$ cat config.mk
export PLATFORM = asap7
export DESIGN_NAME = spi_bus_arbiter
export DESIGN_NICKNAME = d
export VERILOG_FILES = /design/src/rtl/spi_arb_pkg.sv /design/src/rtl/spi_bus_arbiter_rr_picker.sv /design/src/rtl/spi_bus_arbiter.sv
export SDC_FILE = /design/constraint.sdc
export NUM_CORES = 1
export LEC_CHECK = 0
export BUFFER_PORTS_ARGS = -buffer_cell BUFx4_ASAP7_75t_R
export CAP_MARGIN = 15
export CORE_MARGIN = 1
export CORE_UTILIZATION = 45
export CORNER = WC
export CTS_BUF_LIST = BUFx8_ASAP7_75t_R BUFx16f_ASAP7_75t_R
export CTS_CLUSTER_DIAMETER = 15
export CTS_CLUSTER_SIZE = 8
export DETAILED_ROUTE_END_ITERATION = 16
export PLACE_DENSITY = 0.77
export SLEW_MARGIN = 0
export SYNTH_ARGS = -nofsm -noshare
export SYNTH_HDL_FRONTEND = slang
export SYNTH_SLANG_ARGS = --single-unit
$ cat constraint.sdc
# times in ps, capacitances in fF
create_clock -name i_clk -period 320 [get_ports i_clk]
set_input_delay 32 -clock i_clk [delete_from_list [all_inputs] [get_ports i_clk]]
set_output_delay 32 -clock i_clk [all_outputs]
set_load 2 [all_outputs]
$ cat src/rtl/spi_arb_pkg.sv
// Shared types and sizing for the SPI bus arbiter.
//   arb_state_t : arbiter sequencing states
//   N_REQ_MAX   : largest supported requester count
//   IDX_W       : width of an owner / pointer index
package spi_arb_pkg;

   localparam int unsigned N_REQ_MAX = 8;
   localparam int unsigned IDX_W     = $clog2(N_REQ_MAX);

   typedef enum logic [1:0] {
      IDLE,
      GRANT,
      WAIT_DONE,
      RELEASE
   } arb_state_t;

endpackage

$ cat src/rtl/spi_bus_arbiter_rr_picker.sv
// Combinational round-robin picker: first set request at or after ptr,
// wrapping modulo N_REQ.
//   req   : request vector
//   ptr   : round-robin start index
//   gnt   : one-hot winner (zero when no request)
//   idx   : winner index
//   valid : at least one request present
module rr_picker
   import spi_arb_pkg::*;
#(
   parameter int unsigned N_REQ = 4
) (
   input  logic [N_REQ-1:0] req,
   input  logic [IDX_W-1:0] ptr,
   output logic [N_REQ-1:0] gnt,
   output logic [IDX_W-1:0] idx,
   output logic             valid
);

   logic [N_REQ-1:0] rot;
   int unsigned      sum;

   // Rotate so bit 0 of rot is the request at ptr, then take the first set bit.
   always_comb begin
      rot   = N_REQ'({req, req} >> ptr);
      valid = 1'b0;
      idx   = '0;
      gnt   = '0;
      sum   = 0;
      for (int unsigned i = 0; i < N_REQ; i++) begin
         if (!valid && rot[i]) begin
            valid = 1'b1;
            sum   = 32'(ptr) + i;
            if (sum >= N_REQ) begin
               sum = sum - N_REQ;
            end
            idx = IDX_W'(sum);
         end
      end
      if (valid) begin
         gnt = N_REQ'(1) << idx;
      end
   end

endmodule

$ cat src/rtl/spi_bus_arbiter.sv
// Round-robin arbiter/sequencer sharing one SPI master between N_REQ requesters.
// Optional feature macro: SPI_ARB_TIMEOUT_EN (idle-grant timeout with forced release).
//   i_clk, i_rst          : clock, synchronous active-high reset
//   i_req/i_lock/i_wvalid : per-requester request, bus lock, byte-valid
//   i_wdata               : byte per requester, requester k at [8k+7:8k]
//   o_wready              : combinational byte accept, owner only
//   o_rvalid/o_rdata      : received byte pulse to owner, shared data
//   o_gnt/o_cs_n          : one-hot grant, active-low chip selects
//   o_spi_start/o_spi_wdata, i_spi_busy/i_spi_done/i_spi_rdata : SPI master side
//   o_timeout             : pulse on forced release
module spi_bus_arbiter
   import spi_arb_pkg::*;
#(
   parameter int unsigned N_REQ          = 4,
   parameter int unsigned TIMEOUT_CYCLES = 1024
) (
   input  logic               i_clk,
   input  logic               i_rst,
   input  logic [N_REQ-1:0]   i_req,
   input  logic [N_REQ-1:0]   i_lock,
   input  logic [N_REQ-1:0]   i_wvalid,
   input  logic [N_REQ*8-1:0] i_wdata,
   output logic [N_REQ-1:0]   o_wready,
   output logic [N_REQ-1:0]   o_rvalid,
   output logic [7:0]         o_rdata,
   output logic [N_REQ-1:0]   o_gnt,
   output logic [N_REQ-1:0]   o_cs_n,
   output logic               o_spi_start,
   output logic [7:0]         o_spi_wdata,
   input  logic               i_spi_busy,
   input  logic               i_spi_done,
   input  logic [7:0]         i_spi_rdata,
   output logic               o_timeout
);

   if (N_REQ < 2 || N_REQ > N_REQ_MAX || TIMEOUT_CYCLES < 2) begin : g_param_check
      $error("spi_bus_arbiter: unsupported N_REQ or TIMEOUT_CYCLES");
   end

   arb_state_t       state;
   logic [IDX_W-1:0] owner;
   logic [IDX_W-1:0] ptr;

   logic [N_REQ-1:0] pick_gnt;
   logic [IDX_W-1:0] pick_idx;
   logic             pick_valid;

   logic             own_wvalid;
   logic             own_lock;
   logic [7:0]       own_wdata;
   logic             handshake;
   logic             release_req;
   logic             to_hit;

   rr_picker #(
      .N_REQ (N_REQ)
   ) u_picker (
      .req   (i_req),
      .ptr   (ptr),
      .gnt   (pick_gnt),
      .idx   (pick_idx),
      .valid (pick_valid)
   );

   // o_gnt is the registered one-hot owner, so it masks out non-owner inputs.
   assign own_wvalid  = |(i_wvalid & o_gnt);
   assign own_lock    = |(i_lock & o_gnt);
   assign handshake   = (state == GRANT) && own_wvalid && !i_spi_busy;
   assign release_req = (state == GRANT) && !own_lock && !own_wvalid;
   assign o_wready    = handshake ? o_gnt : '0;

   // Owner byte select.
   always_comb begin
      own_wdata = '0;
      for (int unsigned i = 0; i < N_REQ; i++) begin
         if (o_gnt[i]) begin
            own_wdata = i_wdata[8*i +: 8];
         end
      end
   end

`ifdef SPI_ARB_TIMEOUT_EN
   localparam int unsigned TO_W = $clog2(TIMEOUT_CYCLES);

   logic [TO_W-1:0] to_cnt;

   assign to_hit = (state == GRANT) && !handshake && (to_cnt == TO_W'(TIMEOUT_CYCLES - 1));

   // Counts idle GRANT cycles; cleared by a handshake or by leaving GRANT.
   always_ff @(posedge i_clk) begin
      if (i_rst) begin
         to_cnt    <= '0;
         o_timeout <= 1'b0;
      end else begin
         o_timeout <= to_hit;
         if ((state == GRANT) && !handshake && !release_req && !to_hit) begin
            to_cnt <= to_cnt + TO_W'(1);
         end else begin
            to_cnt <= '0;
         end
      end
   end
`else
   assign to_hit    = 1'b0;
   assign o_timeout = 1'b0;
`endif

   // Arbitration and transfer sequencing.
   always_ff @(posedge i_clk) begin
      if (i_rst) begin
         state       <= IDLE;
         owner       <= '0;
         ptr         <= '0;
         o_gnt       <= '0;
         o_cs_n      <= '1;
         o_rvalid    <= '0;
         o_rdata     <= '0;
         o_spi_start <= 1'b0;
         o_spi_wdata <= '0;
      end else begin
         o_spi_start <= 1'b0;
         o_rvalid    <= '0;
         case (state)
            IDLE: begin
               if (pick_valid) begin
                  owner  <= pick_idx;
                  o_gnt  <= pick_gnt;
                  o_cs_n <= ~pick_gnt;
                  state  <= GRANT;
               end
            end
            GRANT: begin
               if (handshake) begin
                  o_spi_wdata <= own_wdata;
                  o_spi_start <= 1'b1;
                  state       <= WAIT_DONE;
               end else if (release_req || to_hit) begin
                  o_gnt  <= '0;
                  o_cs_n <= '1;
                  state  <= RELEASE;
               end
            end
            WAIT_DONE: begin
               if (i_spi_done) begin
                  o_rdata  <= i_spi_rdata;
                  o_rvalid <= o_gnt;
                  state    <= GRANT;
               end
            end
            RELEASE: begin
               ptr   <= (owner == IDX_W'(N_REQ - 1)) ? '0 : owner + IDX_W'(1);
               state <= IDLE;
            end
            default: state <= IDLE;
         endcase
      end
   end

endmodule

* After elaboration in Yosys (flattened, before gate mapping) *
Index checks and enable logic that the tools add are counted.

operators by class
  add/sub/neg operators = 8
  bitwise logic cells = 6
  $lt $le $gt $ge = 4
  equality and inequality tests = 9
  shift-type cells = 2
  muxes and demuxes = 33
  reductions and logical operators = 24

operators with widths
  kind                 number
  $mux 4               8
  $mux 8               4
  $mux 3               9
  $pmux 4 s2           2
  $ge 4x3->1 const B   3
  $sub 3x3->3 const B  4
  $add 3x2->4 const B  2
  $and 4x4->4          2
  $mux 2               4
  $ne 2x2->1 const B   4
  $pmux 2 s4           1
  $reduce_or 4->1      2
  $shr 8x3->4          1
  $logic_and 1x1->1    7
  $logic_not 1->1      6
  $reduce_and 2->1     3
  $mux 1               5
  $add 3x1->4 const B  1
  $eq 2x2->1 const B   2
  $not 4->4            1
  $reduce_and 4->1     1
  $shl 1x3->4 const A  1
  $add 3x1->3 const B  1
  $eq 3x2->1 const B   1
  9 further kinds      11

storage, ports and cells
  word-level logic and storage cells = 95
  flip-flop bits (word level) = 37
  input port bits = 56
  output and inout port bits = 34

* Logic depth before layout (Yosys ltp) *
Gate-level depths: netlist (run 1).

  depth after elaboration = 16
  gate-level depth with buffers = 6
  mapped depth without buffers = 5

* Cells and area by module *
From an unflattened synthesis (run 1), not the netlist that was laid out.

unflattened totals
  cells, all modules = 271
  area, all modules = 32.703 um2

modules (own cells, without submodules)
  module           area an instance (um2)  sequential area each (um2)  cells each  instances
  spi_bus_arbiter  26.973                  10.789                      214         1
  rr_picker        5.730                   0.000                       57          1

* Worst setup path before layout (run 1) *
Ideal clock, no wire load.

  path type = flip-flop to flip-flop
  from = reg state[1]
  to = reg o_spi_wdata[3]
  cell stages (with the launch flop) = 7
  path buffers = 1
  arrival = 333.1 ps
  period minus slack after synthesis = 362.3 ps
  library setup time = 29.2 ps
  slack = -42.3 ps
  path through = DFFHQNx1 -> INVx2 -> OR3x1 -> AO21x2 -> BUFx3 -> NAND2x1 -> AND3x2

on the way
  cells in the longest elaborated chain, start to end = 4

RTL lines
  what                                   RTL line                                       text
  start: declaration                     spi_bus_arbiter.sv:40                          arb_state_t state;
  start signal: assignment               spi_bus_arbiter.sv:111                         state <= IDLE;
  start signal: assignment               spi_bus_arbiter.sv:129                         state <= GRANT;
  start signal: assignment               spi_bus_arbiter.sv:136                         state <= WAIT_DONE;
  $eq 2x1->1 (*)                         spi_bus_arbiter.sv:68, spi_bus_arbiter.sv:123
  $logic_and 1x1->1 (2 in a row)         spi_bus_arbiter.sv:68                          assign handshake = (state == GRANT) && own_wvalid && !i_spi_busy;
  $reduce_and 2->1 (no source line) (*)  -
  end signal: assignment                 spi_bus_arbiter.sv:134                         o_spi_wdata <= own_wdata;
  end: declaration                       spi_bus_arbiter.sv:29                          output logic [7:0] o_spi_wdata,

Mark *: on every way between the ends. The rest lies on a longest branch, timed or not.
A chain may end at the register's enable or synchronous reset.

* Final worst setup path (run 1) *
  from = reg state[1]
  to = out o_wready[2]

on the way
  cells in the longest elaborated chain, start to end = 4

RTL lines
  what                            RTL line               text
  $eq 2x1->1                      spi_bus_arbiter.sv:68
  $logic_and 1x1->1 (2 in a row)  spi_bus_arbiter.sv:68
  $mux 4                          spi_bus_arbiter.sv:70  assign o_wready = handshake ? o_gnt : '0;
  end: declaration                spi_bus_arbiter.sv:23  output logic [N_REQ-1:0] o_wready,

No other way between the ends.

==> results.yml, run 1 <==
die:
  pin_count: 90
  coreArea_sq_um: 59.2
  die_area_sq_um: 97.4
  num_rows: 28
  start_util: 0.471
  die_w_um: 9.87
  die_h_um: 9.87
synth:
  yosysUniqueCellTypes: 29
  postSynthNetCount: 283
  synthTopCellsByArea: "DFFHQNx1 37%, AO221x1 8.4%, OA211x2 6.3%"
  syn_area_sq_um: 27.9
  synth_seq_area_share: 0.366
  yosysTopAreaCell: "DFFHQNx1"
  synth.top_cell.area_share: 0.366
  synth_seq_cells: 35
  syn-mean-instance-area_sq_um: 0.123
  async_flop_share: 0
  yosysMostFrequentCell: "DFFHQNx1"
  yosys_warnings: 1
  postSynthCellCount: 227
  synth-main-ff-cell: "DFFHQNx1"
  netlist_top_cells_count: "35 x DFFHQNx1, 32 x INVx1, 19 x BUFx2, 19 x NAND2x1, 16 x AO221x1"
routing:
  wl_per_cell_um: 1.73
  routed_wl_um: 696
  drt_iter0_drc: 60
  ant_nets: 0
  viasPerCell: 6.13
  route.m3.wl_um: 334
  m2Wirelength_um: 250
  vias: 2469
  drc_errors: 0
  first_pass_iters: 4
  wl_m4_um: 50
setup_path:
  max_stage_delay_ps: 90
  cp_num_cells: 6
  crit_type: "reg2out"
  worstPathRequired_ps: 288
  worstPathCellList: "INVx2 -> OR3x1 -> AO21x2 -> BUFx6f -> NOR2x2 -> BUFx6f"
  cp.buffers_inverters: 3
  cp-start-kind: "flip-flop"
  crit_path_frequent_cell: "BUFx6f"
  ff2ff_path_depth: 7
  crit_family: "flip-flops"
  crit_arrival_ps: 342
  critPathMaxFanout: 4
  end_kind: "output pin"
  slowest_stage: "DFFHQNx1"
cells_and_area:
  drive_above_1_share: 0.597
  design_area_sq_um: 43.2
  fillers: 300
  stdcell_count: 403
  fin_util: 0.729
  layout.nets: 402
  n_antenna_cell: 0
  areaGrowthSynthToFinish_pct: 54.9
timing:
  grt_setup_unrepaired: "true"
  fin_ws_ps: -53.6
  relSlewSlack: 0.688
  finClkSkew_ps: 3.06
  worst_pin_slew_ps: 99.9
  slew_violations: 0
  finalHoldViolations: 0
  max_freq_ghz: 2.68
  fin_crit_ps: 374
  finalSetupViolCount: 35
  period_share: 1.17
clock_network:
  cts.path.max_buffers: 2
  cts.sinks: 35
  cts_buffers: 5
  cts_root_buf: "BUFx8"
  path_clk_slew_ps: 23
  worstSkewPairLatency_ps: 67
  htreeDepth: 2
  cts_tree: "done"
global_route:
  grt_max_degree: 23
  grt_pass1_vias: 2465
  grt_usage: 0.0875
  grt_pass1_wl_mm: 1.09
  grt_overflow_total: 0
placement:
  hpwl_um: 538
  pre_cts_ws_ps: -22.4
  dp.cells: 378
  place_area_sq_um: 39.3
  port-buffer-count: 88
  gp_congestion: 0.551
job:
  maxCapViolCount: 0
power_and_ir_drop:
  power.total_w: 0.000321
  p_per_area_nw_per_um2: 7440
  ir_drop_uv: 2230
  p_leak_nw: 688
outcome:
  violations: "setup timing"
  status: "finished with violations"
worst_hold_path:
  holdPathStages: 3
  min_path_type: "in2reg"
tightest hold or removal path: stages:
cell	delay [ps]
BUFx2	19
BUFx4	41
AOI21x1	15
repair_timing:
item,4_1_cts,5_1_grt
setup endpoints to repair,26,40
gates resized for setup,29,7
pin swaps,4,5
endpoints found under the hold margin,1,0
setup buffers,13,2
hold buffers,1,0
gates cloned,1,1
layer usage:
layer  up-vias  GRT usage  share of wire
M4          71     0.0281          0.072
M6           0          0              0
M7           -          0              0
M2        1253      0.174           0.36
M1         996          -              -
M5           0     0.0525          0.088
M3         149      0.174           0.48
registers in the layout, summed over array words and instances, names as in the netlist:
| register | count |
|---|---|
| o_cs_n | 4 |
| o_gnt | 4 |
| o_rdata | 8 |
| o_rvalid | 4 |
| o_spi_start | 1 |
| o_spi_wdata | 8 |
| owner | 2 |
| ptr | 2 |
| state | 2 |
metrics by stage:
step                setup TNS, ps  hold WS, ps
global route                -1546         22.3
global placement             -255         71.6
finish                      -1240         21.2
floorplan                    -499         66.0
detailed placement           -288         72.2
CTS                         -1165         21.6
cells by family (layout without fill, tap and decap cells):
family                    count (synthesis)  after routing  synth area share
xor gates and xnor gates                  1              1           0.00576
other                                     1              1           0.00157
buffers and inverters                    64            183             0.139
and+or+nand+nor                          59             60             0.197
DFF                                      35             35             0.366
AOI/OAI and AO/OA                        67             67             0.291
path summary, 6_finish.rpt:
path	from	end	slack, ps
setup reg to reg	state[1]	o_rdata[0]	-49
hold reg to reg	o_cs_n[1]	o_cs_n[1]	80
hold / removal	i_rst	o_gnt[0]	21
setup / recovery	state[1]	o_wready[2]	-54
placed cells by master (no fill, tap or decap), types with 2 or more instances in the layout:
master and n:
BUFx4 84, DFFHQNx1 35, INVx1 32, BUFx3 21, NAND2x1 19, BUFx2 18, AO221x1 16, OA211x2 15
BUFx6f 14, OA21x2 13, AO21x1 9, OR2x2 9, AOI22x1 6, AND3x1 6, OR3x1 5, NOR2x1 5
AND3x2 5, BUFx8 5, NOR2x2 4, INVx2 3, INVx3 3, AOI21x1 3, INVx4 2, NAND3x2 2
AND2x2 2, AO22x2 2
layout make-up:
class	count	area, sq um	share of cell area
clock buffers	6	1.20	0.0277
clock inverters	2	0.146	0.00338
inverters	38	1.82	0.0422
multi-input cells	128	14.4	0.333
flip-flops and latches	35	10.2	0.236
well taps	56	1.63	0.0378
tie cells	1	0.0437	0.00101
repair buffers	137	13.8	0.319
power by group:
group | switching (W) | leakage (nW) | total, W | internal, W
sequential | 0.00000511 | 93.8 | 0.000120 | 0.000114
clock | 0.0000388 | 25.7 | 0.0000989 | 0.0000600
combinational | 0.0000419 | 569 | 0.000103 | 0.0000603
total | 0.0000859 | 688 | 0.000321 | 0.000235
Power figures use the tool's default switching activity.
==> run 2, diff against run 1 <==
--- a/config.mk
+++ b/config.mk
@@ -15,6 +15,7 @@
 export CTS_CLUSTER_SIZE = 8
 export DETAILED_ROUTE_END_ITERATION = 16
 export PLACE_DENSITY = 0.77
+export REMOVE_ABC_BUFFERS = 1
 export SLEW_MARGIN = 0
 export SYNTH_ARGS = -nofsm -noshare
 export SYNTH_HDL_FRONTEND = slang
==> constraint.sdc (replaced) <==
# times in ps, capacitances in fF
create_clock -name i_clk -period 320 [get_ports i_clk]
set_input_delay 48 -clock i_clk [delete_from_list [all_inputs] [get_ports i_clk]]
set_output_delay 48 -clock i_clk [all_outputs]
set_load 2 [all_outputs]
==> run 2 against run 1 <==
Compared with the run above: the flow still finishes with violations (setup timing); critical path depth unchanged; utilization increased by 1.1 points; maximum frequency decreased by 3.7%; sequential power about the same; via count decreased by 2.0%; die area unchanged; clock power decreased by 15%; largest power group unchanged.
==> results.yml, run 2 (synthesized netlist as in run 1, its figures left out) <==
outcome:
  status: "finished with violations"
  violations: "setup timing"
clock_network:
  path_clk_slew_ps: 23
  cts_root_buf: "BUFx8"
  worstSkewPairLatency_ps: 67
  holdBufCountCts: 0
  cts_buffers: 5
  htreeDepth: 2
  cts.path.max_buffers: 2
  cts.sinks: 35
  cts_tree: "done"
power_and_ir_drop:
  combPwrFrac: 0.342
  p_per_area_nw_per_um2: 7060
  sw_frac_of_total: 0.280
  power.total_w: 0.000310
  ir_drop_uv: 3040
  clkPwrFrac: 0.272
  switchingPower_w: 0.0000867
  pwr-share-seq: 0.386
  cell_internal_pwr_w: 0.000222
  p_leak_nw: 732
timing:
  grt_setup_unrepaired: "true"
  finClkSkew_ps: 2.68
  slew_violations: 0
  worst_pin_slew_ps: 93.3
  finalSetupViolCount: 35
  max_freq_ghz: 2.58
  period_share: 1.21
  relSlewSlack: 0.708
  finalHoldViolations: 0
  fin_ws_ps: -68.1
  fin_crit_ps: 388
setup_path:
  crit_arrival_ps: 340
  critPathMaxFanout: 3
  worstPathRequired_ps: 272
  cp-start-kind: "flip-flop"
  crit_type: "reg2out"
  end_kind: "output pin"
routing:
  m2Wirelength_um: 237
  routed_wl_um: 698
  maxUsedRoutingLayer: "M5"
  ant_nets: 0
  route.m3.wl_um: 339
  wl_per_cell_um: 1.72
  vias: 2419
  drt_iter0_drc: 71
  viasPerCell: 5.96
  first_pass_iters: 4
  wl_m4_um: 48
  drc_errors: 0
placement:
  hpwl_um: 511
  place_area_sq_um: 39.4
  gp_congestion: 0.537
  port-buffer-count: 88
  dp.cells: 379
cells_and_area:
  stdcell_count: 406
  layout.nets: 405
  n_antenna_cell: 0
  reg_top3: "o_rdata (8), o_spi_wdata (8)"
  design_area_sq_um: 43.8
  drive_above_1_share: 0.606
  final_common_cell: "BUFx4"
  fin_util: 0.740
  fillers: 278
  areaGrowthSynthToFinish_pct: 57.3
  final_cell_mix: "80 x BUFx4, 35 x DFFHQNx1, 31 x INVx1, 24 x BUFx6f, 24 x BUFx2"
job:
  maxCapViolCount: 0
die:
  start_util: 0.471
  die_area_sq_um: 97.4
  num_rows: 28
  pin_count: 90
  die_w_um: 9.87
  coreArea_sq_um: 59.2
  die_h_um: 9.87
global_route:
  grt_pass1_vias: 2372
  grt_usage: 0.0871
  grt_pass1_wl_mm: 1.07
  grt_max_degree: 23
  grt_overflow_total: 0
worst_hold_path:
  min_path_type: "in2reg"
==> run 2: changes by cell type in the layout (fill, tap and decap cells not counted), moves of 2 or more <==
cell,change
BUFx6f,+10
INVx3,-2
INVx2,+3
BUFx3,-12
BUFx4,-4
BUFx4f,+2
BUFx2,+6
BUFx12f,+2
==> run 2: power by group through the flow <==
stage          clock network [W]  registers [W]  logic (W)
3_3_place_gp                   0       0.000123  0.0000897
3_5_place_dp                   0       0.000123  0.0000902
5_1_grt                0.0000877       0.000120   0.000110
2_1_floorplan                  0       0.000125  0.0000475
6_report               0.0000841       0.000120   0.000106
4_1_cts                0.0000849       0.000120   0.000102
==> run 2: per-stage QoR <==
step	hold slack, ps	setup slack (ps)	setup TNS, ps
5_1_grt	12.4	-77.3	-1311
4_1_cts	12.7	-68.5	-921
2_1_floorplan	39.3	-139	-2538
3_3_place_gp	80.7	-16.6	-282
3_5_place_dp	81.2	-20.8	-317
6_report	13.3	-68.1	-1024
==> run 2: final cells by class <==
| class | instances | area [sq um] | area share |
|---|---|---|---|
| Inverter | 38 | 1.82 | 0.0416 |
| Clock inverter | 3 | 0.233 | 0.00532 |
| Clock buffer | 5 | 0.875 | 0.0200 |
| Tie cell | 1 | 0.0437 | 0.000998 |
| Sequential cell | 35 | 10.2 | 0.233 |
| Timing Repair Buffer | 141 | 15.0 | 0.341 |
| Tap cell | 56 | 1.63 | 0.0373 |
| Multi-Input combinational cell | 127 | 14.1 | 0.321 |
==> run 2: routing by layer <==
layer	up-vias	GRT usage
M1	1001	-
M2	1200	0.166
M3	146	0.172
M4	72	0.0265
M5	0	0.0633
M6	0	0
M7	-	0
==> run 2: timing repair <==
action	in CTS	in global routing
setup endpoints to repair	31	39
setup buffers	14	10
pin swaps	16	12
cloned	0	0
resized for setup	52	20
endpoints found under the hold margin	0	0
==> run 2: path summary, 6_finish.rpt <==
| check | startpoint | to | slack (ps) | cells after the start |
|---|---|---|---|---|
| worst max-delay path | state[1] | o_wready[1] | -68 | 6 |
| worst min register to register | o_cs_n[3] | o_cs_n[3] | 80 | 1 |
| worst min-delay path | i_rst | o_gnt[2] | 13 | 2 |
| worst max register to register | o_gnt[0] | o_spi_wdata[4] | -53 | 8 |
==> run 2: critical path: stages (launching register included) <==
cell and delay (ps):
DFFHQNx1 86, INVx2 16, OR3x1 45, AO21x2 49, BUFx6f 34, NOR2x2 15, BUFx6f 26
==> run 3, diff against run 2 <==
--- a/config.mk
+++ b/config.mk
@@ -7,7 +7,7 @@
 export LEC_CHECK = 0
 export BUFFER_PORTS_ARGS = -buffer_cell BUFx4_ASAP7_75t_R
 export CAP_MARGIN = 15
-export CORE_MARGIN = 1
+export CORE_MARGIN = 1.2
 export CORE_UTILIZATION = 45
 export CORNER = WC
 export CTS_BUF_LIST = BUFx8_ASAP7_75t_R BUFx16f_ASAP7_75t_R
==> run 3 against run 2 <==
Compared with the run above: register-to-register slack worse by 20 ps; clock skew up 0.21 ps; die area grew 8.3%; wire length up 6.0%; utilization increased by 2.3 points; the flow still finishes with violations (setup timing).
==> results.yml, run 3 (synthesized netlist as in run 1, its figures left out) <==
power_and_ir_drop:
  combPwrFrac: 0.361
  ir_drop_uv: 2390
  cell_internal_pwr_w: 0.000228
  p_leak_nw: 739
  sw_frac_of_total: 0.279
  clkPwrFrac: 0.262
  pwr-share-seq: 0.377
  switchingPower_w: 0.0000889
  p_per_area_nw_per_um2: 7090
cells_and_area:
  fin_util: 0.764
  final_cell_mix: "82 x BUFx4, 35 x DFFHQNx1, 31 x INVx1, 23 x BUFx2, 21 x BUFx6f"
  reg_top3: "o_rdata (8), o_spi_wdata (8)"
  final_common_cell: "BUFx4"
  areaGrowthSynthToFinish_pct: 61.1
  drive_above_1_share: 0.619
  layout.nets: 409
  n_antenna_cell: 0
die:
  die_w_um: 10.3
  num_rows: 28
  pin_count: 90
  die_h_um: 10.3
  start_util: 0.474
  die_area_sq_um: 105
  coreArea_sq_um: 58.8
routing:
  routed_wl_um: 740
  viasPerCell: 6.01
  vias: 2466
  route.m3.wl_um: 346
  wl_per_cell_um: 1.80
  drc_errors: 0
  wl_m4_um: 74
  drt_iter0_drc: 58
  first_pass_iters: 4
  m2Wirelength_um: 238
  ant_nets: 0
outcome:
  violations: "setup timing"
  status: "finished with violations"
worst_hold_path:
  min_path_type: "in2reg"
setup_path:
  cp-start-kind: "flip-flop"
  crit_type: "reg2out"
  critPathMaxFanout: 4
  worstPathRequired_ps: 272
  end_kind: "output pin"
  crit_arrival_ps: 352
clock_network:
  cts_buffers: 5
  cts_tree: "done"
  cts.sinks: 35
  path_clk_slew_ps: 22
  htreeDepth: 2
  worstSkewPairLatency_ps: 68
  cts_root_buf: "BUFx8"
  cts.path.max_buffers: 2
timing:
  finalSetupViolCount: 35
  worst_pin_slew_ps: 107
  finClkSkew_ps: 2.89
  period_share: 1.25
  grt_setup_unrepaired: "true"
  max_freq_ghz: 2.50
  relSlewSlack: 0.666
  fin_tns_setup_ps: -1491
  slew_violations: 0
  fin_crit_ps: 400
  finalHoldViolations: 0
  fin_ws_ps: -79.8
global_route:
  grt_pass1_wl_mm: 1.12
  grt_pass1_vias: 2439
  grt_max_degree: 23
  grt_overflow_total: 0
  grt_usage: 0.0812
placement:
  hpwl_um: 532
  port-buffer-count: 88
  gp_congestion: 0.538
job:
  maxCapViolCount: 0
==> run 3: stage by stage <==
stage          setup WS (ps)  cells  instance area [sq um]  power, W  hold WS, ps
2_1_floorplan           -139    201                   25.8  0.000173         39.3
3_3_place_gp           -15.5    379                   39.4  0.000213         80.8
3_5_place_dp           -21.2    379                   39.4  0.000213         81.4
4_1_cts                -75.0    403                   43.5  0.000310         13.4
5_1_grt                -89.4    410                   44.9  0.000328         12.7
6_report               -79.8    410                   44.9  0.000318         14.4
==> run 3: final timing paths <==
path,startpoint,endpoint,slack (ps),cells past startpoint
hold reg to reg,o_cs_n[3],o_cs_n[3],81,1
setup / recovery,o_gnt[2],o_wready[2],-80,6
hold / removal,i_rst,o_gnt[2],14,2
setup reg to reg,o_gnt[2],o_spi_wdata[5],-73,7
==> run 3: routing by layer <==
layer / vias up / share of wire / GRT usage
M2: 1192 / 0.32 / 0.155
M6: 0 / 0 / 0
M3: 192 / 0.47 / 0.155
M1: 1010 / - / -
M7: - / 0 / 0
M4: 72 / 0.10 / 0.0279
M5: 0 / 0.11 / 0.0621
==> run 3: layout make-up <==
cell class	instances	area, sq um
clock buffers	5	0.875
clock inverters	3	0.233
fillers	276	13.9
inverters	38	1.82
multi-input cells	128	14.7
flip-flops and latches	35	10.2
well taps	56	1.63
tie cells	1	0.0437
repair buffers	143	15.4
repair inverters	1	0.0583
==> run 3: timing repair <==
| item | CTS | global route |
|---|---|---|
| pin swaps | 16 | 9 |
| setup endpoints to repair | 34 | 42 |
| cloned | 1 | 1 |
| hold buffers | 0 | 0 |
| gates resized for setup | 48 | 24 |
| setup buffers | 15 | 11 |
==> run 3: worst max-delay path: stages (launching register included) <==
cell	delay [ps]
DFFHQNx1	96
INVx4	21
AOI22x1	33
AO21x2	55
BUFx6f	34
NOR2x2	13
BUFx6f	31
==> run 3: power by group through the flow <==
stage | Clock, W | Sequential, W | Combinational, W
finish | 0.0000835 | 0.000120 | 0.000115
global route | 0.0000882 | 0.000120 | 0.000120
CTS | 0.0000839 | 0.000120 | 0.000107
detailed placement | 0 | 0.000123 | 0.0000905
global placement | 0 | 0.000123 | 0.0000897
floorplan | 0 | 0.000125 | 0.0000475
